[config.mk]
export PLATFORM = ihp-sg13g2
export DESIGN_NAME = d_phy_lane_distributor
export DESIGN_NICKNAME = d
export VERILOG_FILES = /design/src/rtl/d_phy_lane_distributor.sv
export SDC_FILE = /design/constraint.sdc
export NUM_CORES = 1
export LEC_CHECK = 0
export BUFFER_PORTS_ARGS = -buffer_cell sg13g2_buf_2
export CORE_AREA = 20 20 93 96
export CTS_CLUSTER_DIAMETER = 120
export DETAILED_ROUTE_END_ITERATION = 8
export DIE_AREA = 0 0 113 116
export GPL_ROUTABILITY_DRIVEN = 0
export PLACE_DENSITY = 0.71
export SETUP_SLACK_MARGIN = 0.3
export SKIP_CTS_REPAIR_TIMING = 1
export SYNTH_ARGS = -nofsm -noshare
export SYNTH_HDL_FRONTEND = slang
export SYNTH_SLANG_ARGS = --single-unit
[constraint.sdc]
create_clock -name clk -period 1 [get_ports clk]
set_input_delay 0.2 -clock clk [delete_from_list [all_inputs] [get_ports clk]]
set_output_delay 0.2 -clock clk [all_outputs]
set_load 0.005 [all_outputs]
[src/rtl/d_phy_lane_distributor.sv]
// HS lane distributor: handshakes HS mode, sends SoT sync, stripes packet words
// across the byte lanes, then closes each lane with HS-trail bytes.
module d_phy_lane_distributor #(
   parameter int unsigned LANES        = 2,
   parameter int unsigned TRAIL_CYCLES = 2
) (
   input  logic                       clk,
   input  logic                       rst_n,
   input  logic [8*LANES-1:0]         s_data,
   input  logic [$clog2(LANES+1)-1:0] s_cnt,
   input  logic                       s_valid,
   input  logic                       s_last,
   output logic                       s_ready,
   output logic                       hs_req,
   input  logic                       hs_rdy,
   output logic [8*LANES-1:0]         lane_data,
   output logic [LANES-1:0]           lane_valid,
   output logic                       busy,
   output logic                       err_underrun
);

   localparam int unsigned TC_W = $clog2(TRAIL_CYCLES + 1);

   typedef enum logic [2:0] {IDLE, REQ, SYNC, DATA, TRAIL, EOT} state_t;

   state_t             state_q, state_d;
   logic [TC_W-1:0]    tcnt_q, tcnt_d;
   logic [LANES-1:0]   last_msb_q, last_msb_d;
   logic [8*LANES-1:0] lane_data_q, lane_data_d;
   logic [LANES-1:0]   lane_valid_q, lane_valid_d;
   logic               hs_req_q, hs_req_d;
   logic               err_q, err_d;

   function automatic logic [7:0] trail_byte(input logic msb);
      return msb ? 8'h00 : 8'hFF;
   endfunction

   // Outputs are registered: each state computes what the lanes show next cycle.
   always_comb begin
      state_d      = state_q;
      tcnt_d       = tcnt_q;
      last_msb_d   = last_msb_q;
      lane_data_d  = '0;
      lane_valid_d = '0;
      err_d        = 1'b0;
      hs_req_d     = (state_q == REQ) || (state_q == SYNC) ||
                     (state_q == DATA) || (state_q == TRAIL);
      case (state_q)
         IDLE: if (s_valid) state_d = REQ;
         REQ:  if (hs_rdy) state_d = SYNC;
         SYNC: begin
            lane_data_d  = {LANES{8'hB8}};
            lane_valid_d = '1;
            state_d      = DATA;
         end
         DATA: begin
            lane_valid_d = '1;
            if (s_valid) begin
               for (int unsigned k = 0; k < LANES; k++) begin
                  if (k < 32'(s_cnt)) begin
                     lane_data_d[8*k +: 8] = s_data[8*k +: 8];
                     last_msb_d[k]         = s_data[8*k+7];
                  end else begin
                     lane_data_d[8*k +: 8] = trail_byte(last_msb_q[k]);
                  end
               end
               if (s_last) begin
                  state_d = TRAIL;
                  tcnt_d  = TC_W'(TRAIL_CYCLES);
               end
            end else begin
               // Underrun: this cycle's trail output counts as the first trail cycle.
               err_d = 1'b1;
               for (int unsigned k = 0; k < LANES; k++)
                  lane_data_d[8*k +: 8] = trail_byte(last_msb_q[k]);
               if (TRAIL_CYCLES == 1) begin
                  state_d = EOT;
               end else begin
                  state_d = TRAIL;
                  tcnt_d  = TC_W'(TRAIL_CYCLES - 1);
               end
            end
         end
         TRAIL: begin
            lane_valid_d = '1;
            for (int unsigned k = 0; k < LANES; k++)
               lane_data_d[8*k +: 8] = trail_byte(last_msb_q[k]);
            if (tcnt_q == TC_W'(1)) state_d = EOT;
            else tcnt_d = tcnt_q - TC_W'(1);
         end
         EOT:     state_d = IDLE;
         default: state_d = IDLE;
      endcase
   end

   always_ff @(posedge clk) begin
      if (!rst_n) begin
         state_q      <= IDLE;
         tcnt_q       <= '0;
         last_msb_q   <= '0;
         lane_data_q  <= '0;
         lane_valid_q <= '0;
         hs_req_q     <= 1'b0;
         err_q        <= 1'b0;
      end else begin
         state_q      <= state_d;
         tcnt_q       <= tcnt_d;
         last_msb_q   <= last_msb_d;
         lane_data_q  <= lane_data_d;
         lane_valid_q <= lane_valid_d;
         hs_req_q     <= hs_req_d;
         err_q        <= err_d;
      end
   end

   assign s_ready      = (state_q == DATA);
   assign busy         = (state_q != IDLE);
   assign hs_req       = hs_req_q;
   assign lane_data    = lane_data_q;
   assign lane_valid   = lane_valid_q;
   assign err_underrun = err_q;

endmodule

==> results of run 1 <==
final cells by class:
cell class	instances	area, sq um
Clock buffer	5	72.58
Clock inverter	2	10.89
Fill cell	281	1856
Inverter	11	67.13
Multi-Input combinational cell	95	1031
Sequential cell	26	1279
Tie cell	26	188.7
Timing Repair Buffer	73	700.4
critical path, cell delays in order, from the launching register on:
cell             delay (ns)
sg13g2_dfrbpq_2        0.21
sg13g2_nand3b_1        0.14
sg13g2_buf_2           0.13
sg13g2_buf_2           0.08
sg13g2_nor2_2          0.10
sg13g2_mux2_1          0.19
sg13g2_nor2_1          0.05
power groups by stage:
stage                     Combinational [mW]  Sequential, mW  Clock, mW
after global placement                 0.151            1.45          0
final                                  0.186            1.44      0.409
after floorplan                       0.0981            1.45          0
after CTS                              0.157            1.43      0.426
after detailed placement               0.156            1.45          0
after global routing                   0.203            1.44      0.463
path summary, 6_finish.rpt:
kind / endpoint / from
setup reg to reg: last_msb_q[0] / state_q[2]
setup / recovery: last_msb_q[0] / state_q[2]
hold / removal: lane_data[9] / s_data[9]
hold reg to reg: tcnt_q[0] / tcnt_q[0]
logic make-up after synthesis:
logic type / after synthesis
AOI/OAI and AO/OA: 41
buffers and inverters: 18
DFF: 26
muxes: 2
other: 1
and+or+nand+nor: 52
cells in the mapped netlist (all sizes together), types with 3 or more instances:
cell type and number:
a21oi 24, a22oi 3, and2 3, buf 7, dfrbpq 26, inv 11
nand2 10, nand2b 9, nand3b 3, nor2 21, nor2b 3, o21ai 11
cells in the final DEF, fill, tap and decap left out, drive strengths merged, types with 9 or more instances in the layout:
cell type  instances
dfrbpq            26
buf               78
a21oi             24
nand2             10
o21ai             11
nand2b             9
inv               13
nor2              21
tiehi             26
routing by layer:
| layer | global-route usage [%] | wire (um) |
|---|---|---|
| Metal4 | 0 | 160 |
| Metal5 | 0 | 0 |
| Metal2 | 12.98 | 3021 |
| Metal3 | 6.991 | 1960 |
per-stage QoR:
stage	setup slack, ns	utilization (%)	cell area [sq um]
after floorplan	0.1144	-	2544
after global placement	0.01930	56.33	2932
after detailed placement	-0.01773	56.33	2932
after CTS	-0.1045	57.93	3016
after global routing	-0.06551	64.34	3349
final	-0.01292	64.34	3349
state kept, by name, summed over array words and instances (netlist names):
register	cells
err_underrun	1
hs_req	1
lane_data	16
lane_valid	1
last_msb_q	2
state_q	3
tcnt_q	2
==> results by stage, run 1 <==
Clock tree:
- The number of H-tree levels is 2.
- The maximum buffer depth of the clock tree is 2.
- Clock-pin slew was measured on the worst setup and hold paths at 0.05 ns.
- The clock buffer count from CTS is 5.
- The CTS tree is built.
- At the later pin of the worst-skew pair, clock insertion delay measures 0.20 ns.
- CTS saw 26 sinks.
- The tree is rooted in a sg13g2_buf_4.

Run status:
- The flow ran to the end, but the final reports show violations.
- The checks that failed: setup timing.

Timing:
- The tightest hold margin is 0.1682 ns.
- Across all setup checks in the final design, the least slack found is -0.01292 ns.
- The max-fanout violation count was 0.
- The final number of max-transition violations is 0.
- Setup repair after global routing could not meet its margin everywhere.
- The transition at the pin with the smallest max-transition slack is 0.2873 ns.
- The maximum frequency from static timing analysis is 987.2 MHz.
- Counting I/O delays and the setup requirement, the final critical path takes 1.013 ns.
- In the finished design, the share of the clock period the worst path needs comes to 101.3%.
- The worst slew slack as a fraction of its limit is 88.54%.
- The final-report hold violation count is 0.
- Setup total negative slack on the finished layout was measured at -0.03306 ns.
- Setup violations remaining at the end of the flow were counted as 4.
- For the final database, setup skew stands at 0.005556 ns.

Place:
- The placed instance count is 216.
- During placement, the flow inserted port buffers numbering 44.
- The HPWL after detailed placement is 3919 um.

Global route:
- The via count of the first global-routing pass is 1112.
- Global routing used 4.831% of the available tracks across all layers.
- The first-pass GRT wire length is 6876 um.
- Global routing finished with a remaining overflow of 0.
- The maximum number of pins on one net before global-route repair is 9.
- The initial antenna violation count was 0.

Worst setup path:
- In this run the worst path has a maximum fanout of 6.
- STA classifies the critical path startpoint as a flip-flop.
- Data on the critical path arrives at its endpoint at 1.09 ns.
- For flop-to-flop paths, the worst setup slack is -0.01 ns.
- STA puts the critical path data required time at 1.07 ns.
- For the worst flop-to-flop path, the logic depth is 6.
- The worst setup path is of the flip-flop to flip-flop kind.
- The endpoint type of the worst setup path is a flip-flop.

Synth:
- The share of synthesized cell area in and, or, nand and nor gates is 19.25%.
- By area the synthesized netlist is led by sg13g2_dfrbpq_1 55%, sg13g2_a21oi_1 9.4%, sg13g2_nor2_1 6.0%.
- The number of distinct library cells after synthesis is 25.
- The most used flip-flop cell after synthesis is sg13g2_dfrbpq_1.
- The proportion of synthesized area in mux cells is 1.571%.
- Counting flops and latches in the post-synthesis netlist gives 26.
- The total standard cell area after synthesis is 2310 sq um.
- The combinational family with the most area after synthesis is simple AND/OR/NAND/NOR gates.
- Of the post-synthesis cell area, the dominant cell type holds 55.15%.
- After Yosys synthesis, XOR and XNOR cells account for 0% of the synthesized area.
- The mean instance size in the synthesized netlist is 16.50 sq um.
- For this run, the number of Yosys warnings is 1.
- Of the synthesized area, sequential elements account for 55.15%.
- In the synthesized netlist, the number of instances is 140.
- sg13g2_dfrbpq_1 takes more of the synthesized area than any other cell.
- The area fraction in compound gates after synthesis is 16.89%.

Floorplan:
- The floorplan has 19 rows.
- In this run the vertical extent of the chip is 116 um.
- The die covers 13110 sq um.
- After floorplanning, the core was sized to cover 5206 sq um.
- 45 I/O pins were placed.
- The number of tapcells is 0.
- The die width is 113 um.
- The initial standard-cell utilization of the core is 44.37%.

Power and ir drop:
- The design draws 2.032 mW.
- For this design the total switching power over the nets is 0.3296 mW.
- The worst-case IR drop observed on VDD is 5.078 mV.
- The standby leakage power is 134.0 nW.
- The fraction of power consumed by the clock network is 20.2%.
- The fraction of power consumed by sequential logic is 70.7%.
- The cell area power density is 606.7 nW/um^2.
- The part of the total power dissipated in combinational logic is 9.2%.
- The fraction of power spent switching nets is 16.22%.
- The internal portion of the total power is 1.702 mW.

Final layout:
- The fraction of final layout cells sized beyond drive strength 1 is 45.38%.
- The filler-free cell count of the finished design is 238.
- 0 antenna diodes ended up in the layout.
- The area growth from synthesis to layout is 45.01%.
- The final layout contains 261 nets.

Job:
- The tool flagged a number of max-cap violations equal to 0.

Route:
- The detail route stage leaves a number of antenna-violating nets equal to 0.
- The total wirelength of the detailed-routed design is 5141 um.
- After detailed routing, the average wire length per cell comes to 21.60 um.
- The first detailed-routing pass took 4 iterations.
- The starting DRC count in detailed routing is 99.
- The number of design rule violations left after detail routing is 0.
- The routed via count is 1207.
- The per-cell via count in the routed design is 5.071.

Min path:
- The class of the tightest hold or removal check is primary input to flip-flop.
- The number of cells traversed by the worst hold path is 3.
Power figures use the tool's default switching activity.
==> run 2, diff against run 1 <==
--- a/config.mk
+++ b/config.mk
@@ -12,6 +12,7 @@
 export DIE_AREA = 0 0 113 116
 export GPL_ROUTABILITY_DRIVEN = 0
 export PLACE_DENSITY = 0.71
+export REMOVE_ABC_BUFFERS = 1
 export SETUP_SLACK_MARGIN = 0.3
 export SKIP_CTS_REPAIR_TIMING = 1
 export SYNTH_ARGS = -nofsm -noshare
==> results by stage, run 2 (synthesis results as in run 1) <==
Global route:
- The initial antenna violation count is 0 (unchanged).
- The maximum number of pins on one net before global-route repair is 9 (unchanged).
- The via count of the first global-routing pass is 1119 (was 1112).
- The total overflow reported by the global router is 0 (unchanged).
- The total routing resource utilization after global routing came to 4.752% (was 4.831%).
- The first-pass GRT wire length is 6804 um (was 6876 um).

Power and ir drop:
- The overall power after layout is 2.015 mW (was 2.032 mW).
- The cell area power density is 635.1 nW/um^2 (was 606.7 nW/um^2).
- The standby leakage power is 141.3 nW (was 134.0 nW).
- The worst ir drop on vdd is 4.805 mV (was 5.078 mV).

Floorplan:
- The number of primary I/O pins came to 45 (unchanged).
- The area of the placeable core came to 5206 sq um (unchanged).
- The die width came to 113 um (unchanged).
- The die outline height is 116 um (unchanged).
- The initial standard-cell utilization of the core is 44.37% (unchanged).
- The die area came to 13110 sq um (unchanged).
- The number of tapcells is 0 (unchanged).
- The total number of placement rows was 19 (unchanged).

Clock tree:
- The clock slew at the register clock pins of the worst setup and hold paths is 0.05 ns (about the same).
- The maximum buffer depth of the clock tree is 2 (unchanged).
- The sink count of the clock tree came to 26 (unchanged).
- The clock buffer count from CTS is 5 (unchanged).
- The CTS tree is built (unchanged).
- The clock network latency to the later pin of the worst-skew pair was 0.19 ns (was 0.20 ns).
- The root buffer selected by CTS was sg13g2_buf_4 (unchanged).
- The number of H-tree levels was 2 (unchanged).

Place:
- The detailed placement HPWL was 3802 um (was 3919 um).
- The post-place setup slack is 0.01585 ns (was -0.01773 ns).
- The number of buffers inserted by port buffering is 44 (unchanged).

Route:
- The final routed wire length divided by cell count is 20.25 um (was 21.60 um).
- The remaining antenna violation count after routing is 0 (unchanged).
- The wire length the detailed router placed on Metal2 is 2496 um (was 3021 um).
- The number of design rule violations left after detail routing was 0 (unchanged).
- The first-pass detailed-route iteration total is 4 (unchanged).
- The total wirelength of the detailed-routed design is 4719 um (was 5141 um).
- The Metal4 wire length is 209 um (was 160 um).
- The Metal3 routed wirelength is 2012 um (was 1960 um).
- The routed via count is 1176 (was 1207).
- The per-cell via count in the routed design came to 5.047 (was 5.071).
- The starting DRC count in detailed routing is 86 (was 99).

Worst setup path:
- The arrival time at the worst endpoint is 1.00 ns (was 1.09 ns).
- The endpoint type of the worst setup path is a flip-flop (unchanged).
- The path type of the worst setup path was flip-flop to flip-flop (unchanged).
- The type of origin of the critical path was a flip-flop (unchanged).
- The largest fanout on the critical path came to 5 (was 6).
- The required time of the critical path is 1.06 ns (was 1.07 ns).

Final layout:
- The final antenna diode count is 0 (unchanged).
- The fraction of final layout cells sized beyond drive strength 1 is 34.76% (was 45.38%).
- Commonest cells after routing, fill and taps aside: 52 x sg13g2_buf_2, 26 x sg13g2_tiehi, 23 x sg13g2_dfrbpq_1 (was 54 x sg13g2_buf_2, 26 x sg13g2_tiehi, 23 x sg13g2_dfrbpq_1).
- The number of nets in the finished design was 256 (was 261).
- The area growth from synthesis to layout is 37.39% (was 45.01%).
- The fill cell instance count of the final layout is 299 (was 281).
- The flip-flop count of the largest register after layout is 16 (unchanged).
- The commonest non-fill, non-tap cell in the layout was sg13g2_buf_2 (unchanged).

Timing:
- The worst slew slack as a fraction of its limit was 91.08% (was 88.54%).
- The least setup slack across all paths after layout is 0.06047 ns (was -0.01292 ns).
- The max-fanout violation count came to 0 (unchanged).
- The clock period minus worst slack is 0.9395 ns (was 1.013 ns).
- The final-report hold violation count is 0 (unchanged).
- RSZ-0062 raised after global routing: true (unchanged).
- The worst-case clock skew is 0.002727 ns (was 0.005556 ns).
- The final period utilization is 93.95% (was 101.3%).
- The transition at the pin with the smallest max-transition slack is 0.2237 ns (was 0.2873 ns).
- The maximum frequency from static timing analysis came to 1064 MHz (was 987.2 MHz).
- The setup violation total in the final timing report is 0 (was 4).
- The final number of max-transition violations is 0 (unchanged).

Job:
- The number of maximum-capacitance violations is 0 (unchanged).

Run status:
- Outcome: complete, no violations (was finished with violations).

Min path:
- The class of the tightest hold or removal check is primary input to flip-flop (unchanged).
[run 2: cell count changes in the layout (fill, tap and decap cells not counted), sizes merged]
cell	delta
buf	-5
[run 2: path summary, 6_finish.rpt]
path	slack, ns	endpoint	start	depth (start not counted)
worst max-delay path	0.06	lane_data[7]	state_q[2]	6
worst min-delay path	0.19	lane_data[8]	s_data[8]	3
worst max register to register	0.06	lane_data[7]	state_q[2]	6
worst min register to register	0.34	tcnt_q[1]	tcnt_q[1]	2
[run 2: layout make-up]
cell class              count  area (sq um)  area share, %
repair buffers             68         618.7          19.50
flip-flops and latches     26          1279          40.31
multi-input cells          95         929.0          29.27
tie cells                  26         188.7          5.946
clock inverters             2         10.89         0.3431
inverters                  11         74.39          2.344
clock buffers               5         72.58          2.287
[run 2: power breakdown]
group          internal (mW)  switching (mW)
sequential              1.43         0.00853
combinational         0.0818          0.0952
clock                  0.191           0.211
total                   1.70           0.314
[run 2: metrics by stage]
stage	cells	area, sq um	hold slack [ns]	utilization [%]	setup TNS [ns]
4_1_cts	223	2985	0.1716	57.34	-0.09247
6_report	233	3173	0.1869	60.96	0
2_1_floorplan	158	2395	0.2846	-	-1.654
5_1_grt	233	3173	0.1709	60.96	-0.01046
3_3_place_gp	216	2901	0.3206	55.73	0
3_5_place_dp	216	2901	0.3288	55.73	0
[run 2: worst max-delay path: stages, from the launching register on]
cell	delay (ns)
sg13g2_dfrbpq_2	0.21
sg13g2_buf_2	0.09
sg13g2_nand2b_2	0.05
sg13g2_nor2_2	0.10
sg13g2_buf_2	0.10
sg13g2_a22oi_1	0.13
sg13g2_a21oi_1	0.12
[run 2: routing by layer]
| metal | part of all wire, % | up-vias | GRT usage, % |
|---|---|---|---|
| Metal4 | 4.4 | 0 | 0 |
| Metal3 | 43 | 38 | 7.466 |
| Metal1 | - | 641 | - |
| Metal2 | 53 | 497 | 12.01 |
| Metal5 | 0 | - | 0 |
==> run 3, diff against run 2 <==
--- a/config.mk
+++ b/config.mk
@@ -7,6 +7,7 @@
 export LEC_CHECK = 0
 export BUFFER_PORTS_ARGS = -buffer_cell sg13g2_buf_2
 export CORE_AREA = 20 20 93 96
+export CTS_BUF_LIST = sg13g2_buf_8
 export CTS_CLUSTER_DIAMETER = 120
 export DETAILED_ROUTE_END_ITERATION = 8
 export DIE_AREA = 0 0 113 116
==> constraint.sdc (replaced) <==
create_clock -name clk -period 1 [get_ports clk]
set_input_delay 0.1 -clock clk [delete_from_list [all_inputs] [get_ports clk]]
set_output_delay 0.1 -clock clk [all_outputs]
set_load 0.005 [all_outputs]
==> results by stage, run 3 (synthesis results as in run 1) <==
Clock tree:
- The root buffer selected by CTS is sg13g2_buf_8 (was sg13g2_buf_4).
- The clock slew at the register clock pins of the worst setup and hold paths is 0.03 ns (was 0.05 ns).
- The number of H-tree levels came to 2 (unchanged).
- The sink count of the clock tree is 26 (unchanged).
- The clock buffer count from CTS is 5 (unchanged).
- The CTS tree is built (unchanged).
- The maximum buffer depth of the clock tree is 2 (unchanged).
- The clock network latency to the later pin of the worst-skew pair is 0.14 ns (was 0.19 ns).

Timing:
- The worst slew slack as a fraction of its limit is 91.37% (was 91.08%).
- The max-fanout violation count is 0 (unchanged).
- The clock period minus worst slack is 0.9476 ns (was 0.9395 ns).
- RSZ-0062 raised after global routing: true (unchanged).
- The final number of max-transition violations is 0 (unchanged).
- The maximum frequency from static timing analysis is 1055 MHz (was 1064 MHz).
- The final period utilization is 94.76% (was 93.95%).
- The final-report hold violation count came to 0 (unchanged).
- The worst-case clock skew is 0.002929 ns (was 0.002727 ns).
- The setup violation total in the final timing report is 0 (unchanged).
- The transition at the pin with the smallest max-transition slack is 0.2164 ns (was 0.2237 ns).

Route:
- The total wirelength of the detailed-routed design came to 4877 um (was 4719 um).
- The Metal3 routed wirelength is 1921 um (was 2012 um).
- The remaining antenna violation count after routing is 0 (unchanged).
- The routed via count is 1164 (was 1176).
- The starting DRC count in detailed routing is 108 (was 86).
- The final routed wire length divided by cell count is 21.20 um (was 20.25 um).
- The first-pass detailed-route iteration total is 4 (unchanged).
- The wire length the detailed router placed on Metal2 is 2778 um (was 2496 um).
- The number of design rule violations left after detail routing is 0 (unchanged).
- The Metal4 wire length came to 177 um (was 209 um).
- The per-cell via count in the routed design was 5.061 (was 5.047).

Place:
- The placed instance count was 215 (was 216).
- The number of buffers inserted by port buffering was 44 (unchanged).
- The detailed placement HPWL was 3802 um (about the same).

Worst setup path:
- The path type of the worst setup path is flip-flop to flip-flop (unchanged).
- The largest fanout on the critical path came to 7 (was 5).
- The required time of the critical path is 1.02 ns (was 1.06 ns).
- The arrival time at the worst endpoint is 0.97 ns (was 1.00 ns).
- The depth of the worst register-to-register path is 6 (unchanged).
- The type of origin of the critical path was a flip-flop (unchanged).
- The peak per-stage delay on the critical path was 0.22 ns (was 0.21 ns).
- The endpoint type of the worst setup path is a flip-flop (unchanged).
- Cell-by-cell listing of the critical path: nand3b_1 -> buf_4 -> nor2b_2 -> buf_1 -> nand2_1 -> a21oi_2 (was buf_2 -> nand2b_2 -> nor2_2 -> buf_2 -> a22oi_1 -> a21oi_1).
- The slowest cell on the critical path was sg13g2_dfrbpq_2 (unchanged).

Job:
- The number of maximum-capacitance violations is 0 (unchanged).

Global route:
- The maximum number of pins on one net before global-route repair is 9 (unchanged).
- The initial antenna violation count is 0 (unchanged).
- The global-route layer with the greatest usage was Metal2 (unchanged).
- The Metal2 usage came to 12.66% (was 12.01%).
- The total overflow reported by the global router is 0 (unchanged).
- The Metal4 usage in global routing came to 0% (unchanged).
- The Metal3 track demand over resource is 7.131% (was 7.466%).
- The total routing resource utilization after global routing was 4.799% (was 4.752%).
- The via count of the first global-routing pass is 1105 (was 1119).
- The first-pass GRT wire length was 6739 um (was 6804 um).

Power and ir drop:
- The cell area power density was 692.8 nW/um^2 (was 635.1 nW/um^2).
- The standby leakage power is 139.9 nW (was 141.3 nW).
- The worst ir drop on vdd came to 6.805 mV (was 4.805 mV).

Final layout:
- The area growth from synthesis to layout is 39.83% (was 37.39%).
- The end-of-flow core utilization came to 62.04% (was 60.96%).
- The fraction of final layout cells sized beyond drive strength 1 came to 35.22% (was 34.76%).
- The commonest non-fill, non-tap cell in the layout was sg13g2_buf_2 (unchanged).
- The number of nets in the finished design is 253 (was 256).
- The flip-flop count of the largest register after layout is 16 (unchanged).
- The filler-free cell count of the finished design is 230 (was 233).
- The final antenna diode count is 0 (unchanged).
- Commonest cells after routing, fill and taps aside: 48 x sg13g2_buf_2, 26 x sg13g2_tiehi, 23 x sg13g2_dfrbpq_1 (was 52 x sg13g2_buf_2, 26 x sg13g2_tiehi, 23 x sg13g2_dfrbpq_1).

Floorplan:
- The initial standard-cell utilization of the core is 44.37% (unchanged).
- The die area is 13110 sq um (unchanged).
- The die outline height is 116 um (unchanged).
- The number of tapcells is 0 (unchanged).
- The total number of placement rows is 19 (unchanged).
- The die width is 113 um (unchanged).
- The area of the placeable core is 5206 sq um (unchanged).
- The number of primary I/O pins is 45 (unchanged).

Min path:
- The number of cells traversed by the worst hold path came to 3 (unchanged).
- The class of the tightest hold or removal check is primary input to flip-flop (unchanged).

Run status:
- Outcome: complete, no violations (unchanged).
[run 3: area by class of cell]
type	count	area, sq um
flip-flops and latches	26	1279
repair buffers	65	622.3
tie cells	26	188.7
clock buffers	5	117.9
clock inverters	2	10.89
inverters	11	74.39
multi-input cells	95	936.2
fillers	289	1976
[run 3: layer usage]
metal	share of wire, %	up-vias
Metal5	0	-
Metal4	3.6	0
Metal3	39	31
Metal2	57	495
Metal1	-	638
[run 3: worst paths after layout]
kind / endpoint / from / slack, ns
max reg2reg: lane_data[9] / state_q[1] / 0.05
min reg2reg: tcnt_q[1] / tcnt_q[1] / 0.35
min: lane_data[0] / s_data[0] / 0.13
max: lane_data[9] / state_q[1] / 0.05
[run 3: power by group]
group | switching, mW | internal (mW)
registers | 0.0105 | 1.43
clock network | 0.244 | 0.375
logic | 0.0936 | 0.0793
total | 0.348 | 1.89
[run 3: per-stage QoR]
step                      setup slack (ns)  instance area [sq um]  hold slack (ns)  TNS (ns)  total power, mW
after global placement             0.06030                   2894           0.2737         0            1.600
after CTS                          0.01802                   3023           0.1247         0            2.230
after floorplan                   -0.09708                   2395           0.1846    -1.654            1.532
after global routing              0.008856                   3230           0.1328         0            2.310
final                              0.05237                   3230           0.1319         0            2.238
after detailed placement           0.03254                   2894           0.2803         0            1.604
[run 3: critical path, delay by kind of cell, from the launching register on]
family,cells,cell delay [ns]
AOI/OAI and AO/OA,1,0.08
buffers and inverters,2,0.25
DFF,1,0.22
and+or+nand+nor,3,0.28
